<file path="config.mk">
export PLATFORM = ihp-sg13g2
export DESIGN_NAME = card_dealer
export DESIGN_NICKNAME = d
export VERILOG_FILES = /design/src/rtl/card_dealer.sv
export SDC_FILE = /design/constraint.sdc
export NUM_CORES = 1
export LEC_CHECK = 0
export BUFFER_PORTS_ARGS = -buffer_cell sg13g2_buf_4
export CORE_AREA = 22 22 163 166
export CTS_BUF_LIST = sg13g2_buf_4 sg13g2_buf_8
export DETAILED_ROUTE_END_ITERATION = 12
export DIE_AREA = 0 0 185 188
export PLACE_DENSITY_LB_ADDON = 0.12
export REMOVE_ABC_BUFFERS = 1
export SLEW_MARGIN = 40
export SYNTH_ARGS = -nofsm -noshare
export SYNTH_HDL_FRONTEND = slang
export SYNTH_SLANG_ARGS = --single-unit
</file>
<file path="constraint.sdc">
create_clock -name clk -period 3.4 [get_ports clk]
set_input_delay 0.68 -clock clk [delete_from_list [all_inputs] [get_ports clk]]
set_output_delay 0.68 -clock clk [all_outputs]
set_load 0.01 [all_outputs]
</file>
<file path="src/rtl/card_dealer.sv">
// card_dealer: deals cards one at a time from a 52-card deck without repeats.
//
// Each deal starts at a pseudo-random deck index taken from a free-running
// 16-bit Galois LFSR. If that card is already dealt, the search steps linearly
// (wrapping 51 -> 0) until it finds an undealt card.
//
// Handshake: dealReq is a one-cycle request that is only accepted in IDLE and
// is never queued. cardValid is a one-cycle strobe that is high in the DELIVER
// state. card and cardValue hold their values until the next delivery.
//
// Ports
//   clk            in   system clock, rising edge
//   reset          in   synchronous active-high reset, highest priority
//   shuffle        in   pulse: return all 52 cards to the deck, abort any deal
//   dealReq        in   pulse: request one card
//   cardValid      out  pulse: card/cardValue hold a newly dealt card
//   card[5:0]      out  {suit[1:0], rank[3:0]}, rank 1..13
//   cardValue[3:0] out  blackjack points (ace = 1, J/Q/K = 10)
//   cardsRemaining out  undealt card count, 0..52
//   deckEmpty      out  cardsRemaining == 0
//   busy           out  deal in progress (SEARCH or DELIVER)
module card_dealer #(
  parameter logic [15:0] LFSR_SEED      = 16'hACE1,
  parameter bit          AUTO_RESHUFFLE = 1'b1
) (
  input  logic       clk,
  input  logic       reset,
  input  logic       shuffle,
  input  logic       dealReq,
  output logic       cardValid,
  output logic [5:0] card,
  output logic [3:0] cardValue,
  output logic [5:0] cardsRemaining,
  output logic       deckEmpty,
  output logic       busy
);

  typedef enum logic [1:0] {
    IDLE    = 2'd0,
    SEARCH  = 2'd1,
    DELIVER = 2'd2
  } state_t;

  localparam logic [5:0]  DECK_SIZE = 6'd52;
  localparam logic [5:0]  LAST_IDX  = 6'd51;
  localparam logic [15:0] LFSR_POLY = 16'hB400;

  state_t      state_q, state_d;
  logic [15:0] lfsr_q, lfsr_d;
  logic [51:0] used_q, used_d;
  logic [5:0]  idx_q, idx_d;
  logic [5:0]  remaining_q, remaining_d;
  logic [5:0]  card_q, card_d;
  logic [3:0]  value_q, value_d;

  logic [5:0]  start_idx;
  logic [5:0]  probe_card;

  // Deck index -> {suit, rank}: suit = idx / 13, rank = (idx mod 13) + 1.
  function automatic logic [5:0] idx_to_card(input logic [5:0] idx);
    logic [1:0] suit;
    logic [5:0] base;
    logic [5:0] offs;
    if (idx >= 6'd39) begin
      suit = 2'd3;
      base = 6'd39;
    end else if (idx >= 6'd26) begin
      suit = 2'd2;
      base = 6'd26;
    end else if (idx >= 6'd13) begin
      suit = 2'd1;
      base = 6'd13;
    end else begin
      suit = 2'd0;
      base = 6'd0;
    end
    offs = idx - base;
    return {suit, offs[3:0] + 4'd1};
  endfunction

  // Blackjack points: face cards count 10, ace counts 1.
  function automatic logic [3:0] rank_to_value(input logic [3:0] rank);
    return (rank > 4'd10) ? 4'd10 : rank;
  endfunction

  // Folding 52..63 down keeps the start index inside the deck.
  assign start_idx  = (lfsr_q[5:0] >= DECK_SIZE) ? (lfsr_q[5:0] - DECK_SIZE) : lfsr_q[5:0];
  assign probe_card = idx_to_card(idx_q);

  always_comb begin
    state_d     = state_q;
    used_d      = used_q;
    idx_d       = idx_q;
    remaining_d = remaining_q;
    card_d      = card_q;
    value_d     = value_q;

    // Galois LFSR, shift right; runs every cycle so idle time adds entropy.
    lfsr_d = {1'b0, lfsr_q[15:1]} ^ (lfsr_q[0] ? LFSR_POLY : 16'h0000);

    unique case (state_q)
      IDLE: begin
        if (dealReq) begin
          if (remaining_q != 6'd0) begin
            idx_d   = start_idx;
            state_d = SEARCH;
          end else if (AUTO_RESHUFFLE) begin
            // Refill and start searching in the same cycle.
            used_d      = '0;
            remaining_d = DECK_SIZE;
            idx_d       = start_idx;
            state_d     = SEARCH;
          end
        end
      end

      SEARCH: begin
        if (!used_q[idx_q]) begin
          used_d[idx_q] = 1'b1;
          card_d        = probe_card;
          value_d       = rank_to_value(probe_card[3:0]);
          remaining_d   = remaining_q - 6'd1;
          state_d       = DELIVER;
        end else begin
          idx_d = (idx_q == LAST_IDX) ? 6'd0 : (idx_q + 6'd1);
        end
      end

      DELIVER: begin
        state_d = IDLE;
      end

      default: begin
        state_d = IDLE;
      end
    endcase

    // shuffle overrides everything above, including a hit being loaded this
    // cycle: the card outputs keep their previous delivery.
    if (shuffle) begin
      state_d     = IDLE;
      used_d      = '0;
      remaining_d = DECK_SIZE;
      card_d      = card_q;
      value_d     = value_q;
    end
  end

  always_ff @(posedge clk) begin
    if (reset) begin
      state_q     <= IDLE;
      lfsr_q      <= LFSR_SEED;
      used_q      <= '0;
      idx_q       <= 6'd0;
      remaining_q <= DECK_SIZE;
      card_q      <= 6'd0;
      value_q     <= 4'd0;
    end else begin
      state_q     <= state_d;
      lfsr_q      <= lfsr_d;
      used_q      <= used_d;
      idx_q       <= idx_d;
      remaining_q <= remaining_d;
      card_q      <= card_d;
      value_q     <= value_d;
    end
  end

  assign cardValid      = (state_q == DELIVER);
  assign busy           = (state_q != IDLE);
  assign card           = card_q;
  assign cardValue      = value_q;
  assign cardsRemaining = remaining_q;
  assign deckEmpty      = (remaining_q == 6'd0);

endmodule

</file>
<file path="ihp-sg13g2_excerpts/config.mk">
# Some lines of ihp-sg13g2/config.mk
# The design's config.mk overrides what is set with ?=.
export DONT_USE_CELLS += \
sg13g2_lgcp_1 \
sg13g2_sighold \
sg13g2_slgcp_1 \
sg13g2_dfrbp_2
export IO_PLACER_V ?= Metal2
export IO_PLACER_H ?= Metal3
export CORE_MARGIN ?= 17.5
export PLACE_DENSITY ?= 0.65
export MIN_ROUTING_LAYER    ?= Metal2
export MAX_ROUTING_LAYER    ?= Metal5
</file>
<file path="ihp-sg13g2_excerpts/tech.lef">
# Some lines of ihp-sg13g2/lef/sg13g2_tech.lef
LAYER Metal1
  TYPE ROUTING ;
  DIRECTION HORIZONTAL ;
  PITCH 0.42 ;
  WIDTH 0.16 ;
END Metal1
LAYER Metal2
  TYPE ROUTING ;
  DIRECTION VERTICAL ;
  PITCH 0.48 ;
  WIDTH 0.20 ;
END Metal2
LAYER Metal3
  TYPE ROUTING ;
  DIRECTION HORIZONTAL ;
  PITCH 0.42 ;
  WIDTH 0.20 ;
END Metal3
LAYER Metal4
  TYPE ROUTING ;
  DIRECTION VERTICAL ;
  PITCH 0.48 ;
  WIDTH 0.20 ;
END Metal4
LAYER Metal5
  TYPE ROUTING ;
  DIRECTION HORIZONTAL ;
  PITCH 0.42 ;
  WIDTH 0.20 ;
END Metal5
# Some lines of ihp-sg13g2/lef/sg13g2_stdcell.lef
SITE CoreSite
  CLASS CORE ;
  SIZE 0.48 BY 3.78 ;
END CoreSite
</file>
<file path="ihp-sg13g2_excerpts/setRC.tcl">
# Some lines of ihp-sg13g2/setRC.tcl
# Resistance in kohm and capacitance in pF, per um of wire. Final timing uses extracted values instead.
set_layer_rc -layer Metal2 -resistance 2.53519E-03 -capacitance 1.69121E-04
set_layer_rc -layer Metal3 -resistance 1.54329E-03 -capacitance 1.82832E-04
set_layer_rc -layer Metal4 -resistance 6.31424E-04 -capacitance 1.66454E-04
set_layer_rc -layer Metal5 -resistance 6.84051E-04 -capacitance 8.57431E-05
set_wire_rc -signal -resistance 2.07259E-03 -capacitance 1.73072E-04
set_wire_rc -clock -resistance 2.48603E-03 -capacitance 1.44812E-04
</file>
<file path="ihp-sg13g2_excerpts/cells.lib">
/* An excerpt, not the whole library; the values are those that the flow read. Cells: for some kinds
   of gate, the type with the most instances after synthesis of the first run. It also covers part
   of the worst setup path after synthesis of the first run. Some of that path's arcs have their
   delay table, with only the index points near the path's slews and loads. Everything else is left
   out. */
/* ihp-sg13g2/lib/sg13g2_stdcell_typ_1p20V_25C.lib */
library (sg13g2_stdcell_typ_1p20V_25C) {
  delay_model : table_lookup;
  capacitive_load_unit (1,pf);
  leakage_power_unit : "1pW";
  time_unit : "1ns";
  voltage_unit : "1V";
  input_threshold_pct_fall : 50;
  input_threshold_pct_rise : 50;
  nom_temperature : 25;
  nom_voltage : 1.2;
  output_threshold_pct_fall : 50;
  output_threshold_pct_rise : 50;
  slew_lower_threshold_pct_fall : 20;
  slew_lower_threshold_pct_rise : 20;
  slew_upper_threshold_pct_fall : 80;
  slew_upper_threshold_pct_rise : 80;
  operating_conditions (sg13g2_stdcell_typ_1p20V_25C) {
    process : 1;
    temperature : 25;
    voltage : 1.2;
  }
  lu_table_template (TIMING_DELAY_7x7ds1) {
    variable_1 : input_net_transition;
    variable_2 : total_output_net_capacitance;
  }
  cell (sg13g2_a21oi_1) {
    area : 9.072;
    cell_leakage_power : 114.477;
    pin (Y) {
      direction : "output";
      function : "!((A1*A2)+B1)";
      max_capacitance : 0.3;
    }
    pin (A1) {
      direction : "input";
      capacitance : 0.00301392;
    }
    pin (A2) {
      direction : "input";
      capacitance : 0.00304949;
    }
    pin (B1) {
      direction : "input";
      capacitance : 0.00287829;
    }
  }
  cell (sg13g2_buf_8) {
    area : 23.5872;
    pin (X) {
      direction : "output";
      function : "A";
      max_capacitance : 2.4;
      timing () {
        related_pin : "A";
        timing_sense : positive_unate;
        timing_type : combinational;
        cell_fall (TIMING_DELAY_7x7ds1) {
          index_1 ("0.0186, 0.0966");
          index_2 ("0.001, 0.1872");
          values ( \
            "0.0630408, 0.128584", \
            "0.100198, 0.166951" \
          );
        }
      }
    }
    pin (A) {
      direction : "input";
      capacitance : 0.00856578;
    }
  }
  cell (sg13g2_dfrbpq_1) {
    area : 48.9888;
    cell_leakage_power : 510.516;
    pin (Q) {
      direction : "output";
      function : "IQ";
      max_capacitance : 0.3;
    }
    pin (CLK) {
      direction : "input";
      capacitance : 0.00276968;
    }
    pin (D) {
      direction : "input";
      capacitance : 0.00141962;
    }
    pin (RESET_B) {
      direction : "input";
      capacitance : 0.00508666;
    }
    ff (IQ,IQN) {
      clear : "RESET_B'";
      clocked_on : "CLK";
      next_state : "D";
    }
  }
  cell (sg13g2_inv_1) {
    area : 5.4432;
    pin (Y) {
      direction : "output";
      function : "!(A)";
      max_capacitance : 0.3;
      timing () {
        related_pin : "A";
        timing_sense : negative_unate;
        timing_type : combinational;
        cell_rise (TIMING_DELAY_7x7ds1) {
          index_1 ("0.0186, 0.0966, 0.174, 0.3294");
          index_2 ("0.001, 0.0234");
          values ( \
            "0.0205647, 0.0848969", \
            "0.0398334, 0.127379", \
            "0.0494593, 0.16103", \
            "0.06145, 0.213087" \
          );
        }
      }
    }
    pin (A) {
      direction : "input";
      capacitance : 0.00286745;
    }
  }
  cell (sg13g2_nand2_1) {
    area : 7.2576;
    cell_leakage_power : 81.2456;
    pin (Y) {
      direction : "output";
      function : "!(A*B)";
      max_capacitance : 0.3;
      timing () {
        related_pin : "A";
        timing_sense : negative_unate;
        timing_type : combinational;
        cell_fall (TIMING_DELAY_7x7ds1) {
          index_1 ("0.0186, 0.0966, 0.174");
          index_2 ("0.0234, 0.039, 0.0648");
          values ( \
            "0.124142, 0.187883, 0.29313", \
            "0.165599, 0.230177, 0.335584", \
            "0.201198, 0.27019, 0.377409" \
          );
        }
      }
    }
    pin (A) {
      direction : "input";
      capacitance : 0.00288593;
    }
    pin (B) {
      direction : "input";
      capacitance : 0.00297812;
    }
  }
  cell (sg13g2_nor2_1) {
    area : 7.2576;
    cell_leakage_power : 82.9235;
    pin (Y) {
      direction : "output";
      function : "!(A+B)";
      max_capacitance : 0.3;
      timing () {
        related_pin : "A";
        timing_sense : negative_unate;
        timing_type : combinational;
        cell_rise (TIMING_DELAY_7x7ds1) {
          index_1 ("0.0186, 0.0966, 0.174, 0.3294");
          index_2 ("0.001, 0.0234, 0.039");
          values ( \
            "0.0419479, 0.172917, 0.262696", \
            "0.0656106, 0.20404, 0.294121", \
            "0.078468, 0.231196, 0.322426", \
            "0.0942048, 0.278964, 0.376611" \
          );
        }
      }
    }
    pin (A) {
      direction : "input";
      capacitance : 0.00304068;
    }
    pin (B) {
      direction : "input";
      capacitance : 0.00291906;
    }
  }
  cell (sg13g2_o21ai_1) {
    area : 9.072;
    cell_leakage_power : 126.64;
    pin (Y) {
      direction : "output";
      function : "!((A1+A2)*B1)";
      max_capacitance : 0.3;
      timing () {
        related_pin : "A1";
        timing_sense : negative_unate;
        timing_type : combinational;
        cell_rise (TIMING_DELAY_7x7ds1) {
          index_1 ("0.0186, 0.0966, 0.174");
          index_2 ("0.001, 0.0234");
          values ( \
            "0.0668415, 0.223627", \
            "0.0953483, 0.256032", \
            "0.113884, 0.283765" \
          );
        }
      }
    }
    pin (A1) {
      direction : "input";
      capacitance : 0.00337155;
    }
    pin (A2) {
      direction : "input";
      capacitance : 0.0033406;
    }
    pin (B1) {
      direction : "input";
      capacitance : 0.00320963;
    }
  }
}
</file>
Use of the excerpt's cells after synthesis of the first run:

Instances and area
* nand2_1: number 128, area 929.0 um^2
* o21ai_1: number 92, area 834.6 um^2
* dfrbpq_1: number 91, area 4458.0 um^2
* nor2_1: number 49, area 355.6 um^2
* a21oi_1: number 30, area 272.2 um^2
* inv_1: number 12, area 65.3 um^2
* buf_8: number 7, area 165.1 um^2
* types not in the excerpt (30): number 211, area 2684.8 um^2
* all cells: number 620, area 9764.6 um^2

Cell delays on the worst setup path before layout of the first run:

Ideal clock, no wire load.

* kind: input to register
* input arrival: 0.6800 ns

Arcs
* buf_1: arc A to X, transitions fall to fall, slew at the input 0.0000 ns, load 0.0333 pF, arc delay 0.1219 ns, output arrival 0.8019 ns
* inv_1: arc A to Y, transitions fall to rise, slew at the input 0.1092 ns, load 0.0179 pF, arc delay 0.1103 ns, output arrival 0.9121 ns
* nand2_1: arc A to Y, transitions rise to fall, slew at the input 0.0929 ns, load 0.0286 pF, arc delay 0.1853 ns, output arrival 1.0974 ns
* nor2_1: arc A to Y, transitions fall to rise, slew at the input 0.1734 ns, load 0.0039 pF, arc delay 0.0978 ns, output arrival 1.1953 ns
* buf_4: arc A to X, transitions rise to rise, slew at the input 0.0679 ns, load 0.0210 pF, arc delay 0.1137 ns, output arrival 1.3090 ns
* o21ai_1: arc B1 to Y, transitions rise to fall, slew at the input 0.0399 ns, load 0.0084 pF, arc delay 0.0693 ns, output arrival 1.3783 ns
* buf_8: arc A to X, transitions fall to fall, slew at the input 0.0689 ns, load 0.0937 pF, arc delay 0.1200 ns, output arrival 1.4983 ns
* buf_16: arc A to X, transitions fall to fall, slew at the input 0.0512 ns, load 0.0328 pF, arc delay 0.0843 ns, output arrival 1.5826 ns
* o21ai_1: arc A1 to Y, transitions fall to rise, slew at the input 0.0232 ns, load 0.0014 pF, arc delay 0.0714 ns, output arrival 1.6540 ns

* data arrival time: 1.6540 ns
* required time: 3.2719 ns
* setup slack: 1.6179 ns

==> flow_summary.ini, run 1 <==
[sta]
min_period_ns = 2.43
finalMaxSlewViolations = 0
fanout_violations = 1
finClkSkew_ns = 0.00676
setup_violations = 0
fmax_mhz = 412
rsz0062_at_grt = false
relSlewSlack_pct = 70.6
period_share_pct = 71.5
tightest_slew_ns = 0.738
final-hold-violation-count = 0
fin_setup_tns_ns = 0

[setup_path]
arrival_ns = 2.53
crit_chain = buf_1 > buf_1 > mux4_1 > nor2_1 > a21oi_1 > a22oi_1 > and4_1 > o21ai_1 > buf_1 > buf_1 > o21ai_1
crit_path_frequent_cell = buf_1
cp.required_ns = 3.50
path_class = flip-flop to flip-flop
worstSetupStartpointType = flip-flop
endpoint_kind = flip-flop
max_stage_delay_ns = 0.29
slowest_stage = mux4_1
cp_max_fo = 8

[final_layout]
layout_common_cells = nand2_1, o21ai_1, dfrbpq_1, tiehi, buf_1
fin_util_pct = 54.9
fin_area_mm2 = 0.0108
nets = 764
num_antenna_cells = 0
syn_to_final_growth_pct = 10.5
drive_above_1_share_pct = 6.29
final_common_cell = nand2_1
fin_cells = 763

[route]
avgViaCountPerCell = 6.01
first_pass_iters = 4
first_iter_violations = 248
routed_wl_um = 18100
avgRoutedWirePerCell_um = 23.8
vias = 4589
ant_nets = 0
drc = 0

[run]
drv_cap = 0

[logic_synthesis]
syn_area_per_cell_um2 = 15.8
yosysSeqAreaShare_pct = 45.7
synth_seq_cells = 91
syn_area_mm2 = 0.00977
synth_cells = 620
yosysWarnings = 1
yosysUniqueCellTypes = 37
yosys_most_used_dff = dfrbpq_1

[placement]
dp.cells = 741
port_buffers = 22
placed_area_mm2 = 0.0104
dp_hpwl_um = 13900
gp_congestion = 0.494

[grt]
grt_use_total_pct = 7.12
grt_pass1_wl_um = 28900
grt_pass1_vias = 4569
grt_max_degree = 17
overflow = 0
antenna_found_initial = 0

[run_status]
status = finished, violations left
violations = fanout limit

[hold_path]
min_path_type = flip-flop to flip-flop

[cts]
cts_root_buffer = buf_8
cts_setup_buffers = 0
clk_path_buf_depth = 2
ctsResizeCount = 0
clk_latency_ns = 0.23
cts_made_buffers = 17
cts_max_level = 4
clkTransAtPathRegs_ns = 0.03
hold_buffers = 0
cts_tree = built
clkSinkCount = 91

[die]
start_util_pct = 49.6
dieHeight_um = 188
io_pins = 23
fp.dieW_um = 185
die_area_mm2 = 0.0348
num_tap_cells = 0
design.core.area_mm2 = 0.0197
rows = 37

[power]
power_density_mw_per_mm2 = 214
leakagePower_uw = 0.590
ir_drop_uv = 2900
where the power goes:
group	total (uW)	internal [uW]	switching [uW]
clock network	637	368	268
logic	200	73.3	127
registers	1470	1460	11.8
layout make-up:
cell class / instances / area (um2)
clock buffers: 17 / 401
clock inverters: 5 / 27.2
fillers: 1157 / 8880
inverters: 13 / 72.6
multi-input cells: 461 / 4400
flip-flops and latches: 91 / 4460
tie cells: 91 / 660
repair buffers: 85 / 777
worst max-delay path, delay by kind of cell (launching register included):
kind            cells  cell delay, ns
compound gates      4            0.61
buf+inv             4            0.84
mux                 1            0.29
flops               1            0.20
simple gates        2            0.35
kinds of logic after synthesis:
family,share of synthesized area (%)
simple gates,24.0
compound gates,14.7
flops,45.7
buf+inv,9.25
mux,5.31
xor+xnor,1.04
other cells,0.0743
cells in the mapped netlist, types with 5 or more instances:
library cell | instances | share of area, %
buf_4 | 7 | 1.0
buf_8 | 7 | 1.7
a221oi_1 | 9 | 1.3
o21ai_1 | 92 | 8.5
nand2b_1 | 11 | 1.0
and2_1 | 6 | 0.56
nand2_1 | 128 | 9.5
a22oi_1 | 13 | 1.4
nand4_1 | 5 | 0.56
buf_1 | 29 | 2.2
or2_1 | 11 | 1.0
inv_1 | 12 | 0.67
mux4_1 | 6 | 2.3
buf_16 | 7 | 3.3
nor2_1 | 49 | 3.6
dfrbpq_1 | 91 | 46
nor2b_1 | 17 | 1.6
nand3_1 | 15 | 1.4
a21oi_1 | 30 | 2.8
mux2_1 | 16 | 3.0
nor3_1 | 19 | 1.8
xnor2_1 | 7 | 1.0
through the flow:
| stage | hold WS [ns] | worst slack [ns] | power, uW |
|---|---|---|---|
| final | 0.258 | 0.970 | 2310 |
| after floorplan | 0.243 | -0.330 | 1620 |
| after global placement | 0.249 | 1.05 | 1680 |
| after CTS | 0.262 | 0.975 | 2330 |
| after detailed placement | 0.251 | 0.992 | 1680 |
| after global routing | 0.271 | 0.776 | 2390 |
registers in the layout, indices dropped and copies added (netlist names):
register,flops
used_q,52
lfsr_q,16
card,6
cardsRemaining,6
idx_q,6
cardValue,3
state_q,2
routing by layer:
metal / vias up / GRT usage, % / wire (um)
Metal1: 2384 / - / -
Metal2: 2073 / 18.0 / 9500
Metal3: 130 / 11.0 / 7990
Metal4: 2 / 0.178 / 630
Metal5: - / 0 / 18
path summary, 6_finish.rpt:
kind,from,to,cells past startpoint,slack [ns]
max reg2reg,idx_q[1],used_q[47],11,0.97
max,idx_q[1],used_q[47],11,0.97
min reg2reg,lfsr_q[10],lfsr_q[9],1,0.26
min,lfsr_q[10],lfsr_q[9],1,0.26
Power figures use the tool's default switching activity.
==> inputs of run 2 (changes only) <==
- clock period: 3.4 -> 2.4 ns (I/O delays scaled with it)
==> run 2 against run 1 <==
  * The run still ends with fanout limit unresolved
  * Fmax increased by 12%
  * Sequential power up 42%
  * Critical path depth is 1 lower
  * Clock power increased by 43%
  * Count of clock-buffer cells in the layout stayed put
  * Register-to-register slack worse by 0.73 ns
  * Critical endpoint is now used_q[2]
  * Largest cell class unchanged
==> flow_summary.ini, run 2 (synthesis gave the netlist of run 1 again) <==
[setup_path]
cp_max_fo = 8
worstSetupStartpointType = flip-flop
rr_worst_depth = 10
r2r_start = idx_q[1]
endpoint_kind = flip-flop
reg2reg_to = used_q[2]
arrival_ns = 2.27
reg2reg_slack_ns = 0.24
path_class = flip-flop to flip-flop
cp.required_ns = 2.50

[final_layout]
register_area_mm2 = 0.00446
layout_common_cells = nand2_1, o21ai_1, dfrbpq_1, tiehi, buf_1
nFillCells = 1126
syn_to_final_growth_pct = 11.3
biggestRegsByFlops = used_q: 52 flops, lfsr_q: 16 flops
drive_above_1_share_pct = 6.88
fin_util_pct = 55.3
largest_register = used_q
fin_area_mm2 = 0.0109
largest_reg_flops = 52
final_common_cell = nand2_1
multi_input_area_mm2 = 0.00440
nets = 771
num_antenna_cells = 0

[cts]
cts_root_buffer = buf_8
cts_setup_buffers = 0
ctsResizeCount = 0
cts_tree = built
clkSinkCount = 91
cts_max_level = 4
cts_made_buffers = 17
clk_latency_ns = 0.23
clkTransAtPathRegs_ns = 0.03
clk_path_buf_depth = 2
hold_buffers = 0

[grt]
overflow = 0
grt_pass1_wl_um = 29200
antenna_found_initial = 0
grt_max_degree = 17
grt_use_total_pct = 7.12
grt_pass1_vias = 4572

[route]
topRoutingLayerUsed = Metal5
avgViaCountPerCell = 6.00
first_iter_violations = 274
ant_nets = 0
avgRoutedWirePerCell_um = 23.4
routed_wl_um = 18000
vias = 4620
drc = 0
metal2Wirelength_um = 9250
metal4_wirelength_um = 625
wl_metal3_um = 8110
first_pass_iters = 4

[run_status]
violations = fanout limit
status = finished, violations left

[power]
power_density_mw_per_mm2 = 302
ir_drop_uv = 3120
power_uw = 3290
leakagePower_uw = 0.594

[hold_path]
holdPathStages = 1
holdPathEnd = lfsr_q[14]
holdCritStartpoint = lfsr_q[15]
min_path_type = flip-flop to flip-flop

[placement]
port_buffers = 22
placed_area_mm2 = 0.0104
dp_hpwl_um = 13600
gp_congestion = 0.487

[sta]
tightest_slew_ns = 0.504
final-hold-violation-count = 0
period_share_pct = 90.1
finClkSkew_ns = 0.00833
finalMaxSlewViolations = 0
relSlewSlack_pct = 79.9
hold_slack_ns = 0.259
fmax_mhz = 463
setup_violations = 0
fin_setup_tns_ns = 0
rsz0062_at_grt = false
min_period_ns = 2.16
fanout_violations = 1

[die]
io_pins = 23
num_tap_cells = 0
fp.dieW_um = 185
start_util_pct = 49.6
design.core.area_mm2 = 0.0197
rows = 37
die_area_mm2 = 0.0348
dieHeight_um = 188

[run]
drv_cap = 0
-- run 2: metrics by stage --
step | cells | worst slack [ns]
floorplan | 656 | -1.13
global placement | 748 | 0.440
detailed placement | 748 | 0.326
CTS | 770 | 0.300
global route | 770 | 0.0719
finish | 770 | 0.238
-- run 2: cell type report --
type | instances | share of cell area (%)
Clock buffer | 17 | 3.69
Clock inverter | 5 | 0.250
Sequential cell | 91 | 41.0
Timing Repair Buffer | 92 | 7.88
Inverter | 13 | 0.668
Multi-Input combinational cell | 461 | 40.4
Tie cell | 91 | 6.07
-- run 2: worst max-delay path, cell delays in order (launching register included) --
cell and delay [ns]:
dfrbpq_1 0.29, buf_8 0.15, buf_2 0.13, nor2_1 0.09
a221oi_1 0.21, a22oi_1 0.21, and4_1 0.15, o21ai_1 0.29
buf_2 0.21, buf_1 0.19, o21ai_1 0.11
-- run 2: power breakdown --
group          total [uW]  internal (uW)  switching [uW]
Combinational         286            107             179
Sequential           2090           2070            17.8
Clock                 910            522             387
-- run 2: metal layers --
layer	GRT usage, %	vias to the layer above
Metal3	11.3	126
Metal2	17.9	2103
Metal4	0	2
Metal1	-	2389
Metal5	0	-
-- run 2: how the worst max path moves through the flow --
stage / start / end / slack (ns) / cells past startpoint
floorplan: shuffle / used_q[50] / -1.13 / 5
global placement: idx_q[1] / used_q[0] / 0.44 / 11
detailed placement: idx_q[1] / used_q[2] / 0.33 / 10
CTS: idx_q[1] / used_q[42] / 0.30 / 10
global route: idx_q[1] / used_q[2] / 0.07 / 10
finish: idx_q[1] / used_q[2] / 0.24 / 10
==> inputs of run 3 (changes only) <==
- CORE_AREA: 22 22 163 166 -> 22 22 162 165
- DIE_AREA: 0 0 185 188 -> 0 0 184 187
==> run 3 against run 2 <==
  * The flow still finishes with violations (fanout limit)
  * Clock power about the same
  * Final area decreased by 0.10%
  * Critical path type unchanged
  * First-iteration DRC count increased by 24%
==> flow_summary.ini, run 3 (synthesis gave the netlist of run 1 again) <==
[run_status]
status = finished, violations left
violations = fanout limit

[grt]
grt_use_total_pct = 7.41
grt_max_degree = 17
grt_pass1_vias = 4668
grt_pass1_wl_um = 29400
overflow = 0
antenna_found_initial = 0

[hold_path]
min_path_type = flip-flop to flip-flop
holdPathEnd = lfsr_q[14]
holdCritStartpoint = lfsr_q[15]
holdPathStages = 1

[placement]
dp_worst_setup_slack_ns = 0.366
dp_hpwl_um = 14000
dp.cells = 748
gp_congestion = 0.478
port_buffers = 22

[route]
avgViaCountPerCell = 6.06
routed_wl_um = 18500
avgRoutedWirePerCell_um = 24.0
first_iter_violations = 340
ant_nets = 0
vias = 4664
first_pass_iters = 6
drc = 0

[setup_path]
r2r_start = idx_q[0]
crit_chain = nand2b_1 > o21ai_1 > o21ai_1 > a22oi_1 > and4_1 > o21ai_1 > buf_4 > buf_2 > o21ai_1
arrival_ns = 2.16
cp_max_fo = 8
slowest_stage = dfrbpq_1
endpoint_kind = flip-flop
crit_family = compound AO/OA/AOI/OAI gates
cp.depth = 9
reg2reg_to = used_q[0]
path_class = flip-flop to flip-flop
cp.required_ns = 2.50
max_stage_delay_ns = 0.33
worstSetupStartpointType = flip-flop
cp.buffers_inverters = 2
reg2reg_slack_ns = 0.33
rr_worst_depth = 9
crit_path_frequent_cell = o21ai_1

[die]
start_util_pct = 50.0
fp.dieW_um = 184
design.core.area_mm2 = 0.0195
num_tap_cells = 0
io_pins = 23
dieHeight_um = 187
rows = 37
die_area_mm2 = 0.0344

[sta]
relSlewSlack_pct = 75.2
rsz0062_at_grt = false
hold_slack_ns = 0.260
min_period_ns = 2.07
period_share_pct = 86.2
finClkSkew_ns = 0.00897
setup_slack_ns = 0.331
fanout_violations = 1
final-hold-violation-count = 0
finalMaxSlewViolations = 0
setup_violations = 0
fmax_mhz = 483
tightest_slew_ns = 0.621

[final_layout]
biggestRegsByFlops = used_q: 52 flops, lfsr_q: 16 flops
num_antenna_cells = 0
syn_to_final_growth_pct = 11.2
fin_cells = 770
largest_register = used_q
nets = 771
drive_above_1_share_pct = 7.14
final_common_cell = nand2_1
layout_common_cells = nand2_1, o21ai_1, dfrbpq_1, tiehi, buf_1
largest_reg_flops = 52

[cts]
cts_tree = built
clk_path_buf_depth = 2
clkSinkCount = 91
hold_buffers = 0
cts_root_buffer = buf_8
clkTransAtPathRegs_ns = 0.03
cts_made_buffers = 17
clk_latency_ns = 0.23
cts_max_level = 4
ctsResizeCount = 0
cts_setup_buffers = 0

[power]
power_density_mw_per_mm2 = 303
ir_drop_uv = 6670
leakagePower_uw = 0.586
power_uw = 3290

[run]
drv_cap = 0
-- run 3: cell count changes in the layout (fill, tap and decap cells not counted) --
cell / before / now
buf_1: 65 / 63
buf_2: 3 / 6
buf_8: 18 / 17
-- run 3: how the worst max path moves through the flow --
stage,start,end,slack [ns]
after floorplan,shuffle,used_q[50],-1.13
after global placement,cardsRemaining[0],used_q[44],0.42
after detailed placement,idx_q[0],used_q[0],0.37
after CTS,idx_q[0],used_q[0],0.35
after global routing,idx_q[0],used_q[4],0.16
final,idx_q[0],used_q[0],0.33
-- run 3: layout make-up --
type	instances	area, um2
clock buffer	17	401
inverter	13	72.6
timing repair buffer	92	846
clock inverter	5	27.2
fill	1108	8670
tie	91	660
multi-input combinational	461	4400
sequential	91	4460
-- run 3: where the power goes --
group	switching [uW]	internal, uW
Combinational	179	107
Clock	388	522
Sequential	18.7	2070
-- run 3: per-stage QoR --
| step | utilization (%) | cell area, um2 | TNS (ns) |
|---|---|---|---|
| after floorplan | - | 9590 | -58.76 |
| after global routing | 55.6 | 10900 | 0 |
| after detailed placement | 53.4 | 10400 | 0 |
| after CTS | 55.6 | 10900 | 0 |
| after global placement | 53.4 | 10400 | 0 |
| final | 55.6 | 10900 | 0 |
-- run 3: metal layers --
layer	global-route usage, %	up-vias	routed length, um
Metal1	-	2388	-
Metal2	18.8	2138	9520
Metal3	11.7	131	8300
Metal4	0	7	622
Metal5	0	-	33
